`config.mk`:
```
export PLATFORM = asap7
export DESIGN_NAME = imem_loader
export DESIGN_NICKNAME = d
export VERILOG_FILES = /design/src/rtl/imem_loader.sv
export SDC_FILE = /design/constraint.sdc
export NUM_CORES = 1
export LEC_CHECK = 0
export ABC_CLOCK_PERIOD_IN_PS = 510
export BUFFER_PORTS_ARGS = -buffer_cell BUFx2_ASAP7_75t_R
export CAP_MARGIN = 0
export CORE_MARGIN = 1
export CORE_UTILIZATION = 45
export CORNER = BC
export CTS_CLUSTER_DIAMETER = 15
export DETAILED_ROUTE_END_ITERATION = 8
export GPL_TIMING_DRIVEN = 1
export PLACE_DENSITY = 0.66
export SYNTH_ARGS = -nofsm -noshare
export SYNTH_HDL_FRONTEND = slang
export SYNTH_SLANG_ARGS = --single-unit
```
`constraint.sdc`:
```
# times in ps, capacitances in fF
create_clock -name clock -period 510 [get_ports clock]
set_clock_uncertainty 10 [all_clocks]
set_input_delay 51 -clock clock [delete_from_list [all_inputs] [get_ports clock]]
set_output_delay 51 -clock clock [all_outputs]
set_load 5 [all_outputs]
```
`src/rtl/imem_loader.sv`:
```
// imem_loader -- write side of the instruction memory.
//
// Takes a length-prefixed byte stream over a valid/ready handshake:
//   LEN_LO, LEN_HI (16-bit word count), then 4*LEN payload bytes, LSB first.
// Bytes are packed little-endian into 32-bit words, and each completed word
// is written to imem through we/waddr/wdata. The CPU is held in reset until
// the load completes.
//
// Optional feature macro: CHECKSUM_EN
//   When defined, one trailing byte follows the payload. It must equal the
//   8-bit XOR of all payload bytes, otherwise the load ends in ERR.
//
// Parameters:
//   N_ADDR    word-address width; imem depth = 1<<N_ADDR words
//
// Ports:
//   clock     system clock, all state on rising edge
//   nReset    asynchronous active-low reset
//   start     1-cycle pulse, begins a load (honoured in IDLE/DONE/ERR only)
//   rx_data   incoming byte
//   rx_valid  rx_data valid
//   rx_ready  loader can accept a byte
//   we        imem write enable, 1-cycle pulse per word
//   waddr     imem word address
//   wdata     imem write data
//   cpu_hold  1 = keep CPU in reset
//   done      load completed OK (level)
//   err       load failed (level)
module imem_loader #(
    parameter int unsigned N_ADDR = 6
) (
    input  logic              clock,
    input  logic              nReset,
    input  logic              start,
    input  logic [7:0]        rx_data,
    input  logic              rx_valid,
    output logic              rx_ready,
    output logic              we,
    output logic [N_ADDR-1:0] waddr,
    output logic [31:0]       wdata,
    output logic              cpu_hold,
    output logic              done,
    output logic              err
);

    typedef enum logic [2:0] {
        IDLE,
        LEN0,
        LEN1,
        DATA,
`ifdef CHECKSUM_EN
        CSUM,
`endif
        DONE,
        ERR
    } state_t;

`ifdef CHECKSUM_EN
    localparam state_t POST_DATA = CSUM;
`else
    localparam state_t POST_DATA = DONE;
`endif

    localparam logic [16:0] MAX_LEN = 17'(64'd1 << N_ADDR);

    state_t      state, state_nx;
    logic [7:0]  len_lo;
    logic [15:0] len_words;
    logic [15:0] wcnt;
    logic [1:0]  bidx;
    logic [15:0] len_full;
    logic        acc;
    logic        last_word;
    logic        load_begin;
`ifdef CHECKSUM_EN
    logic [7:0]  csum;
`endif

    assign len_full   = {rx_data, len_lo};
    assign acc        = rx_valid & rx_ready;
    // wcnt counts words already completed before the current one.
    assign last_word  = (wcnt == len_words - 16'd1);
    assign load_begin = start && (state == IDLE || state == DONE || state == ERR);

    always_ff @(posedge clock or negedge nReset) begin
        if (!nReset) state <= IDLE;
        else         state <= state_nx;
    end

    always_comb begin
        state_nx = state;
        rx_ready = 1'b0;
        done     = 1'b0;
        err      = 1'b0;
        cpu_hold = 1'b1;
        case (state)
            IDLE: begin
                if (start) state_nx = LEN0;
            end
            LEN0: begin
                rx_ready = 1'b1;
                if (rx_valid) state_nx = LEN1;
            end
            LEN1: begin
                rx_ready = 1'b1;
                if (rx_valid) begin
                    if ({1'b0, len_full} > MAX_LEN) state_nx = ERR;
                    else if (len_full == 16'd0)     state_nx = POST_DATA;
                    else                            state_nx = DATA;
                end
            end
            DATA: begin
                rx_ready = 1'b1;
                // Leave on the final byte; its write pulse lands in the
                // first cycle of the following state.
                if (rx_valid && bidx == 2'd3 && last_word) state_nx = POST_DATA;
            end
`ifdef CHECKSUM_EN
            CSUM: begin
                rx_ready = 1'b1;
                if (rx_valid) state_nx = (rx_data == csum) ? DONE : ERR;
            end
`endif
            DONE: begin
                done     = 1'b1;
                cpu_hold = 1'b0;
                if (start) state_nx = LEN0;
            end
            ERR: begin
                err = 1'b1;
                if (start) state_nx = LEN0;
            end
            default: state_nx = IDLE;
        endcase
    end

    always_ff @(posedge clock or negedge nReset) begin
        if (!nReset) begin
            we        <= 1'b0;
            waddr     <= '0;
            wdata     <= '0;
            len_lo    <= '0;
            len_words <= '0;
            wcnt      <= '0;
            bidx      <= '0;
`ifdef CHECKSUM_EN
            csum      <= '0;
`endif
        end else begin
            we <= 1'b0;
            if (we) waddr <= waddr + {{(N_ADDR-1){1'b0}}, 1'b1};
            if (state == LEN0 && acc) len_lo    <= rx_data;
            if (state == LEN1 && acc) len_words <= len_full;
            if (state == DATA && acc) begin
                case (bidx)
                    2'd0:    wdata[7:0]   <= rx_data;
                    2'd1:    wdata[15:8]  <= rx_data;
                    2'd2:    wdata[23:16] <= rx_data;
                    default: wdata[31:24] <= rx_data;
                endcase
                bidx <= bidx + 2'd1;
`ifdef CHECKSUM_EN
                csum <= csum ^ rx_data;
`endif
                if (bidx == 2'd3) begin
                    we   <= 1'b1;
                    wcnt <= wcnt + 16'd1;
                end
            end
            if (load_begin) begin
                waddr <= '0;
                bidx  <= '0;
                wcnt  <= '0;
`ifdef CHECKSUM_EN
                csum  <= '0;
`endif
            end
        end
    end

endmodule

```
# Word-level counts from Yosys, hierarchy flattened

Index checks and enable logic that the tools add are counted.

Register bits: 84
Output and inout bits: 43
Bits of input ports: 12

Mux-type cells: 20
Equality and inequality tests: 13
$add $sub $neg: 4
Bitwise gates (word level): 2
Magnitude comparators: 1
Reduce and logical (&&, ||, !) cells: 23

Operators by type and width:

| kind                                                                  | count |
|---|---|
| 16-bit two-way mux                                                    | 3 |
| 3-bit two-way mux                                                     | 6 |
| 16-bit by 1-bit adder with 16-bit output, second input constant       | 1 |
| 16-bit equality test                                                  | 1 |
| 16-bit by 7-bit > comparator with 1-bit output, second input constant | 1 |
| 16-bit logical NOT                                                    | 1 |
| 16-bit by 1-bit subtractor with 16-bit output, second input constant  | 1 |
| 6-bit two-way mux                                                     | 2 |
| 3-bit one-hot mux with 4 select lines                                 | 1 |
| 2-bit AND reduction                                                   | 5 |
| 3-bit OR reduction                                                    | 3 |
| 6-bit by 1-bit adder with 6-bit output, second input constant         | 1 |
| 3-bit by 2-bit equality test with 1-bit output, second input constant | 2 |
| 3-bit equality test, second input constant                            | 2 |
| 1-bit logical AND                                                     | 6 |
| 1-bit two-way mux                                                     | 6 |
| 2-bit != test, second input constant                                  | 3 |
| 2-bit nonzero test                                                    | 3 |
| 2-bit equality test, second input constant                            | 2 |
| 2-bit two-way mux                                                     | 2 |
| 4-bit AND reduction                                                   | 1 |
| 3-bit by 1-bit equality test with 1-bit output, second input constant | 1 |
| 3-bit logical NOT                                                     | 1 |
| 2-bit by 1-bit adder with 2-bit output, second input constant         | 1 |
| 6 further kinds                                                       | 7 |

# Logic depth before layout (Yosys ltp)

Gate-level depths: netlist of run 1.

Depth in word-level cells: 7
Depth in mapped cells: 8
Depth with buffers taken out: 7

# Worst setup path after synthesis of run 1

OpenSTA, ideal clock, no wires.

Kind: input to register
Start point: input port rx_valid
End point: register wcnt[14]
Stages on the path: 8
Setup time: 14.6 ps
Path slack: 211.7 ps
Arrival time: 273.7 ps
Buffers on the path: 1
Cells stage by stage: BUFx3 NAND2x1 OR3x2 OR5x1 OR5x1 OR5x1 XOR2x2 AND2x4

Cells in the longest elaborated chain, start to end: 4

RTL lines:

| element                              | line | RTL |
|---|---|---|
| start: declaration                   | 36   | `input logic rx_valid,` |
| 1-bit AND                            | 80   | `assign acc = rx_valid & rx_ready;` |
| 1-bit logical AND                    | 154  | `if (state == DATA && acc) begin` |
| 2-bit nonzero test (no source line)  | n/a  |  |
| 2-bit AND reduction (no source line) | n/a  |  |
| end signal: assignment               | 167  | `wcnt <= wcnt + 16'd1;` |
| end: declaration                     | 69   | `logic [15:0] wcnt;` |

Every way passes these cells.
A chain may end at the register's enable or synchronous reset.

# Final worst setup path of run 1

Start point: register state[2]
End point: register wcnt[14]

Cells in the longest elaborated chain, start to end: 7
Elaborated cells between the ends (all ways): 17
Those cells by class: eq/ne (5); mux (2); bitwise (1); reduce/logical (9)

RTL lines:

| element                                                                      | line | RTL |
|---|---|---|
| start: declaration                                                           | 66   | `state_t state, state_nx;` |
| start signal: assignment                                                     | 87   | `else state <= state_nx;` |
| 3-bit by 1-bit equality test with 1-bit output, or another cell as far along | 96   | `case (state)` |
| 3-bit OR reduction (no source line)                                          | n/a  |  |
| 1-bit two-way mux                                                            | 96   |  |
| 1-bit AND                                                                    | 80   |  |
| 1-bit logical AND                                                            | 154  |  |
| 2-bit nonzero test (no source line)                                          | n/a  |  |
| 2-bit AND reduction (no source line)                                         | n/a  |  |

Parallel ways exist; a longest one is shown, timed or not.

==> results.json, run 1 <==
{
  "fmax_mhz": 2980,
  "rsz0062_at_grt": "no",
  "peakVddDrop_mv": 2.65,
  "startpoint_type": "flip-flop",
  "portBuffers": 54,
  "critical_path.max_stage_delay_ps": 75,
  "synthSimpleGateAreaFrac_pct": 24.9,
  "endpoint_kind": "flip-flop",
  "drive_above_1_share_pct": 24.9,
  "ys_seq_area_share_pct": 49.2,
  "num_vias": 4309,
  "p_total_w": 0.00105,
  "tightest_slew_ps": 156,
  "clk_latency_ps": 48,
  "firstDrtPassIters": 4,
  "finalCriticalPeriod_ps": 335,
  "netlist_instances": 451,
  "final-seq-area_sq_um": 31.8,
  "pin_count": 55,
  "min-delay-start": "rx_data[5]",
  "grt_first_pass_wirelength_microns": 1970,
  "yosys_warnings": 1,
  "path_common_cell": "OR5x1",
  "synth_area_sq_um": 64.7,
  "cp.arrival_ps": 360,
  "grt_start_max_net_pins": 48,
  "cts_tree": "built",
  "dr_wl_m4_microns": 110,
  "cts_resized": 0,
  "cts_setup_buffers": 0,
  "power_density_nw_per_um2": 14000,
  "synth-compound-area-share_pct": 13.6,
  "core-area_sq_um": 142,
  "wl_per_cell_microns": 1.80,
  "power_leakage_nw": 35.7,
  "fillers": 721,
  "finalSetupViolCount": 0,
  "maxCapViolCount": 0,
  "rr_endpoint": "wcnt[14]",
  "routabilityCongestion": 0.556,
  "crit_chain": "NAND2x1, OR3x2, OR5x1, OR5x1, OR5x1, XOR2x2, AND2x4",
  "rows": 44,
  "crit_path_end": "wcnt[14]",
  "numCtsBuffers": 9,
  "dr.max_layer_used": "M5",
  "hold_buffers": 0,
  "dieWidth_microns": 14.0,
  "tns_ps": 0,
  "area_delta_synth_final_pct": 15.8,
  "critPathRequiredTime_ps": 534,
  "synth-xor-area-share_pct": 5.95,
  "m3_length_microns": 594,
  "drv_slew": 0,
  "drc_errors": 0,
  "dpl.hpwl_microns": 880,
  "drt-total-wl_microns": 1210,
  "cp_max_fo": 16,
  "start_util_pct": 45.7,
  "ys_ff_latch": 84,
  "grt_pass1_vias": 4146,
  "syn_avg_cell_area_sq_um": 0.144,
  "layout_common_cells": "DFFASRHQNx1 (84), TIEHIx1 (84), INVx1 (58), BUFx2 (56), AO21x1 (55)",
  "hold_viol_final": 0,
  "htree_levels": 3,
  "reg2reg_depth": 7,
  "via_per_inst": 6.42,
  "diodes": 0,
  "cts_buffer_depth": 2,
  "critical_path_class": "reg -> reg",
  "chipHeight_microns": 14.0,
  "fin_nets": 591,
  "die_area_sq_um": 196,
  "postSynth.asyncResetShare_pct": 100,
  "fin_crit_sh_pct": 65.8,
  "m2_length_microns": 470,
  "outcome": "finished, final reports clean",
  "crit_start": "state[2]",
  "multi_input_area_sq_um": 28.8,
  "maxSlewHeadroom_pct": 51.4,
  "r2r-start": "state[2]",
  "clk_pin_slew_worst_paths_ps": 20,
  "synth_comb_area_leader": "simple AND/OR/NAND/NOR gates",
  "grt_usage_pct": 7.93,
  "synth.distinct_cells": 31,
  "grt_overflow": 0,
  "cp_slowest_cell": "DFFASRHQNx1",
  "first_iter_violations": 143,
  "ant_nets": 0,
  "worstHoldPathType": "in -> reg",
  "cts-root-buf": "BUFx4",
  "cts_sinks": 84,
  "r2r_setup_slack_ps": 175,
  "ys.flop_type": "DFFASRHQNx1",
  "synthAdderAreaFrac_pct": 0
}
-- synthesized netlist by cell type, types with 2 or more instances --
master / count / area, sq um
NOR2x1: 41 / 3.59
AOI21x1: 9 / 1.05
OAI21x1: 9 / 1.05
NAND2x1: 19 / 1.66
OR2x2: 9 / 0.787
INVx1: 58 / 2.54
BUFx2: 20 / 1.46
OR5x1: 5 / 0.583
NAND3x1: 2 / 0.321
OA21x2: 8 / 0.816
AND3x1: 28 / 2.45
OR3x1: 14 / 1.22
XNOR2x2: 12 / 1.92
AO21x1: 55 / 4.81
OR4x1: 10 / 1.02
DFFASRHQNx1: 84 / 31.8
AND5x1: 3 / 0.350
NOR3x1: 2 / 0.321
AND4x1: 10 / 1.02
AND2x2: 29 / 2.54
AO221x1: 2 / 0.292
OA211x2: 2 / 0.233
XOR2x2: 12 / 1.92
-- registers in the layout, summed over array words and instances (netlist names) --
signal,flops
len_words,16
wcnt,16
waddr,6
we,1
len_lo,8
state,3
wdata,32
bidx,2
-- power breakdown --
part | internal [W] | switching, W
Combinational | 0.000225 | 0.000254
Sequential | 0.000332 | 0.0000897
Clock | 0.0000641 | 0.0000856
-- metrics by stage --
stage	cell area, sq um	hold slack, ps	std cells	utilization, %	setup WS (ps)
global route	75.0	11.1	671	52.9	168
floorplan	68.4	24.1	534	-	212
CTS	75.0	12.7	671	52.9	176
finish	75.0	13.6	671	52.9	175
detailed placement	73.4	34.3	656	51.8	181
global placement	73.4	33.4	656	51.8	185
-- metal layers --
| layer | up-vias | GRT usage (%) |
|---|---|---|
| M6 | 0 | 0 |
| M7 | - | 0 |
| M2 | 2397 | 17.7 |
| M5 | 0 | 2.12 |
| M3 | 217 | 15.6 |
| M1 | 1660 | - |
| M4 | 35 | 3.52 |
-- cell type report --
class,count,share of cell area (%)
Sequential cell,84,42.5
Multi-Input combinational cell,287,38.4
Timing Repair Buffer,55,5.37
Tie cell,84,4.90
Tap cell,88,3.42
Inverter,58,3.38
Clock buffer,12,1.73
Clock inverter,3,0.350
-- worst max-delay path: cells and delay by family, from the launching register on --
family / cells / cell delay (ps)
XOR/XNOR: 1 / 28
flip-flops: 1 / 75
AND/OR/NAND/NOR: 6 / 204
-- worst min-delay path by stage --
stage                               end  slack, ps  cells after the start
after floorplan                 bidx[0]         24                      0
after global placement     len_words[3]         33                      1
after detailed placement   len_words[3]         34                      1
after CTS                     wdata[15]         13                      2
after global routing      len_words[15]         11                      2
final                         wdata[21]         14                      2
-- kinds of logic after synthesis --
kind of cell | Yosys count
and+or+nand+nor | 174
xor gates and xnor gates | 24
DFF | 84
AOI/OAI and AO/OA | 89
buffers and inverters | 79
other | 1
Power figures use the tool's default switching activity.
==> run 2, diff against run 1 <==
Settings changed: ABC_CLOCK_PERIOD_IN_PS 510 to 320.
Clock period 510 ps to 320 ps, I/O delays scaled along.
==> run 2 against run 1 <==
Net effect: fmax rose by 16%; die area unchanged; routed wire length rose by 1.6%; cell count up 2.4%; design area rose by 2.1%; sequential share of layout area fell by 0.86 points; register-to-register slack lost 140 ps; critical path depth stayed put; first-iteration DRC count shrank 22%; global-route usage is 0.15 points higher; sequential cell count is the same; largest cell class unchanged; largest power group unchanged.
==> results.json, run 2 (synthesis results as in run 1) <==
{
  "die_area_sq_um": 196,
  "critPathBufInv": 0,
  "drt-total-wl_microns": 1230,
  "power_leakage_nw": 37.1,
  "cts_sinks": 84,
  "layout_common_cells": "DFFASRHQNx1 (84), TIEHIx1 (84), BUFx2 (63), INVx1 (58), AO21x1 (55)",
  "grt_overflow": 0,
  "endpoint_kind": "flip-flop",
  "finalCriticalPeriod_ps": 289,
  "via_per_inst": 6.52,
  "cts_setup_buffers": 0,
  "diodes": 0,
  "first_iter_violations": 111,
  "clk_latency_ps": 50,
  "top_register": "wdata",
  "r2r_setup_slack_ps": 31,
  "finalWorstSetupSlack_ps": 31.3,
  "path_common_cell": "OR5x1",
  "outcome": "finished, final reports clean",
  "finalSetupViolCount": 0,
  "core-area_sq_um": 142,
  "rows": 44,
  "tightest_slew_ps": 155,
  "pin_count": 55,
  "startpoint_type": "flip-flop",
  "dieWidth_microns": 14.0,
  "critPathRequiredTime_ps": 346,
  "routabilityCongestion": 0.550,
  "cp_slowest_cell": "DFFASRHQNx1",
  "grt_first_pass_wirelength_microns": 2000,
  "num_vias": 4482,
  "drive_above_1_share_pct": 26.9,
  "top_regs": "wdata: 32 flops, len_words: 16 flops, wcnt: 16 flops",
  "portBuffers": 54,
  "grt_usage_pct": 8.08,
  "fmax_mhz": 3460,
  "hold_viol_final": 0,
  "cp.arrival_ps": 314,
  "critical_path_class": "reg -> reg",
  "firstDrtPassIters": 4,
  "crit_chain": "OR3x1, OR3x2, OR5x1, OR5x1, OR5x1, XOR2x2, AND2x4",
  "dpl.hpwl_microns": 886,
  "critical_path.max_stage_delay_ps": 53,
  "fin_nets": 606,
  "drv_slew": 0,
  "peakVddDrop_mv": 5.54,
  "cp_max_fo": 5,
  "cts-root-buf": "BUFx4",
  "numCtsBuffers": 9,
  "cts_resized": 0,
  "maxCapViolCount": 0,
  "clk_pin_slew_worst_paths_ps": 21,
  "area_delta_synth_final_pct": 18.2,
  "cp_top_family": "simple AND/OR/NAND/NOR gates",
  "pre_cts_ws_ps": 34.1,
  "start_util_pct": 45.7,
  "drc_errors": 0,
  "maxSlewHeadroom_pct": 51.5,
  "cts_tree": "built",
  "htree_levels": 3,
  "rr_endpoint": "wcnt[14]",
  "grt_start_max_net_pins": 47,
  "worstHoldPathType": "in -> async",
  "power_density_nw_per_um2": 22400,
  "rsz0062_at_grt": "no",
  "reg2reg_depth": 7,
  "grt_pass1_vias": 4036,
  "r2r-start": "bidx[0]",
  "ant_nets": 0,
  "tns_ps": 0,
  "chipHeight_microns": 14.0,
  "fin_crit_sh_pct": 90.2,
  "wl_per_cell_microns": 1.79,
  "cts_buffer_depth": 2,
  "hold_buffers": 9,
  "largest_reg_flops": 32
}
-- run 2: worst register-to-register path: stages (launching register included) --
cell and delay, ps:
DFFASRHQNx1 53, OR3x1 25, OR3x2 28, OR5x1 43, OR5x1 38, OR5x1 38
XOR2x2 27, AND2x4 13
-- run 2: layout make-up --
cell class                 count  area, sq um
timing repair buffer          70         5.26
tie                           84         3.67
tap                           88         2.57
fill                         758         65.3
multi-input combinational    287         28.8
inverter                      58         2.54
clock inverter                 5        0.481
sequential                    84         31.8
clock buffer                  11         1.39
-- run 2: metrics by stage --
| step | std cells | hold slack (ps) | instance area (sq um) | util (%) | power (W) |
|---|---|---|---|---|---|
| 6_report | 687 | 0.340 | 76.5 | 54.0 | 0.00172 |
| 5_1_grt | 687 | 3.06 | 76.5 | 54.0 | 0.00177 |
| 4_1_cts | 687 | 1.07 | 76.5 | 54.0 | 0.00172 |
| 3_5_place_dp | 662 | 35.1 | 74.0 | 52.2 | 0.00145 |
| 3_3_place_gp | 662 | 33.9 | 74.0 | 52.2 | 0.00144 |
| 2_1_floorplan | 534 | 5.10 | 68.4 | - | 0.00130 |
-- run 2: routing by layer --
| layer | vias to the layer above | wire, microns | global-route usage [%] | part of all wire, % |
|---|---|---|---|---|
| M1 | 1691 | - | - | - |
| M2 | 2529 | 498 | 18.8 | 41 |
| M3 | 224 | 592 | 15.3 | 48 |
| M4 | 38 | 103 | 3.35 | 8.4 |
| M5 | 0 | 34 | 2.40 | 2.8 |
| M6 | 0 | 0 | 0 | 0 |
| M7 | - | 0 | 0 | 0 |
-- run 2: report_power, final --
| part | switching [W] | leakage [nW] | internal, W | total, W |
|---|---|---|---|---|
| clock | 0.000151 | 1.52 | 0.000121 | 0.000272 |
| sequential | 0.000128 | 9.36 | 0.000528 | 0.000655 |
| combinational | 0.000420 | 26.3 | 0.000368 | 0.000788 |
| total | 0.000698 | 37.1 | 0.00102 | 0.00172 |
-- run 2: worst max-delay path by stage --
| stage | startpoint | end | slack (ps) | cells past startpoint |
|---|---|---|---|---|
| 3_3_place_gp | bidx[0] | wcnt[14] | 37 | 7 |
| 3_5_place_dp | bidx[0] | wcnt[14] | 34 | 7 |
| 6_report | bidx[0] | wcnt[14] | 31 | 7 |
| 4_1_cts | bidx[0] | wcnt[14] | 31 | 7 |
| 2_1_floorplan | state[0] | wcnt[14] | 25 | 7 |
| 5_1_grt | bidx[0] | wcnt[14] | 25 | 7 |
==> run 3, diff against run 2 <==
==> constraint.sdc (replaced) <==
# times in ps, capacitances in fF
create_clock -name clock -period 320 [get_ports clock]
set_clock_uncertainty 10 [all_clocks]
set_input_delay 64 -clock clock [delete_from_list [all_inputs] [get_ports clock]]
set_output_delay 64 -clock clock [all_outputs]
set_load 5 [all_outputs]
==> run 3 against run 2 <==
Net effect: fmax shrank 0.65%; utilization fell by 0.62 points; cell count fell by 1.3%; highest routed layer unchanged.
==> results.json, run 3 (synthesis results as in run 1) <==
{
  "area_delta_synth_final_pct": 16.9,
  "portBuffers": 54,
  "tightest_slew_ps": 133,
  "drt-total-wl_microns": 1220,
  "crit_chain": "OR3x1, OR3x2, OR5x1, OR5x1, OR5x1, XOR2x2, AND2x4",
  "grt_pass1_vias": 4140,
  "die_area_sq_um": 196,
  "cts_setup_buffers": 0,
  "m3_length_microns": 579,
  "m2_length_microns": 498,
  "hold_buffers": 0,
  "layout_common_cells": "DFFASRHQNx1 (84), TIEHIx1 (84), INVx1 (58), BUFx2 (56), AO21x1 (55)",
  "multi_input_area_sq_um": 28.8,
  "drc_errors": 0,
  "largest_reg_flops": 32,
  "hold_viol_final": 0,
  "startpoint_type": "flip-flop",
  "fin_nets": 598,
  "place_area_sq_um": 74.1,
  "num_vias": 4429,
  "chipHeight_microns": 14.0,
  "finalSetupViolCount": 0,
  "power_density_nw_per_um2": 22200,
  "grt_usage_pct": 8.09,
  "grt_start_max_net_pins": 65,
  "drv_slew": 0,
  "critical_path_class": "reg -> reg",
  "maxCapViolCount": 0,
  "cp.arrival_ps": 316,
  "start_util_pct": 45.7,
  "dpl.hpwl_microns": 893,
  "path_common_cell": "OR5x1",
  "numCtsBuffers": 9,
  "cp_max_fo": 5,
  "critPathRequiredTime_ps": 345,
  "grt_overflow": 0,
  "cp_slowest_cell": "DFFASRHQNx1",
  "maxSlewHeadroom_pct": 58.3,
  "outcome": "finished, final reports clean",
  "htree_levels": 3,
  "drive_above_1_share_pct": 25.8,
  "cts_tree": "built",
  "fin_area_sq_um": 75.6,
  "ant_nets": 0,
  "grt_first_pass_wirelength_microns": 2030,
  "final-seq-area_sq_um": 31.8,
  "dr.max_layer_used": "M5",
  "wl_per_cell_microns": 1.80,
  "dieWidth_microns": 14.0,
  "worstHoldPathType": "in -> async",
  "cts-root-buf": "BUFx4",
  "first_iter_violations": 78,
  "core-area_sq_um": 142,
  "top_regs": "wdata: 32 flops, len_words: 16 flops, wcnt: 16 flops",
  "cts_resized": 0,
  "diodes": 0,
  "routabilityCongestion": 0.538,
  "fillers": 735,
  "pin_count": 55,
  "finalCriticalPeriod_ps": 291,
  "tns_ps": 0,
  "dr_wl_m4_microns": 107,
  "via_per_inst": 6.53,
  "top_register": "wdata",
  "critical_path.max_stage_delay_ps": 54,
  "cts_buffer_depth": 2,
  "fin_crit_sh_pct": 90.8,
  "peakVddDrop_mv": 4.97,
  "clk_pin_slew_worst_paths_ps": 19,
  "rsz0062_at_grt": "no",
  "cts_sinks": 84,
  "clk_latency_ps": 48,
  "firstDrtPassIters": 2,
  "fmax_mhz": 3440,
  "rows": 44,
  "power_leakage_nw": 36.5,
  "endpoint_kind": "flip-flop"
}
run 3: layout make-up:
type / instances / area share (%)
timing repair buffer: 62 / 6.21
clock buffer: 12 / 1.72
sequential: 84 / 42.1
tie: 84 / 4.86
inverter: 58 / 3.35
multi-input combinational: 287 / 38.0
tap: 88 / 3.39
clock inverter: 3 / 0.347
run 3: routing by layer:
| layer | vias to the layer above | track usage [%] |
|---|---|---|
| M5 | 0 | 2.95 |
| M4 | 38 | 2.74 |
| M1 | 1674 | - |
| M2 | 2497 | 18.9 |
| M7 | - | 0 |
| M6 | 0 | 0 |
| M3 | 220 | 15.3 |
run 3: where the power goes:
group	total [W]	switching [W]	internal, W
sequential	0.000657	0.000128	0.000528
clock	0.000240	0.000137	0.000102
combinational	0.000785	0.000419	0.000366
total	0.00168	0.000684	0.000997
run 3: path summary, 6_finish.rpt:
path / start / end / slack, ps / cells past startpoint
hold / removal: nReset / waddr[2] / 11 / 1
setup reg to reg: bidx[0] / wcnt[14] / 29 / 7
setup / recovery: bidx[0] / wcnt[14] / 29 / 7
hold reg to reg: len_words[3] / len_words[3] / 34 / 1
min in group clock: rx_data[5] / wdata[5] / 27 / 2
max in group asynchronous: nReset / len_lo[7] / 207 / 2
run 3: stage by stage:
stage	total power (W)	util [%]	hold WS, ps	setup slack, ps	cells
after global placement	0.00144	52.2	34.1	21.6	663
after detailed placement	0.00145	52.2	34.6	20.3	663
after global routing	0.00174	53.3	11.2	20.5	678
final	0.00168	53.3	11.4	29.5	678
after CTS	0.00169	53.3	12.0	29.3	678
after floorplan	0.00130	-	31.7	8.71	534
run 3: worst max-delay path: cells and delay by family (launching register included):
family,cells,cell delay (ps)
and+or+nand+nor,6,185
xor gates and xnor gates,1,28
DFF,1,54
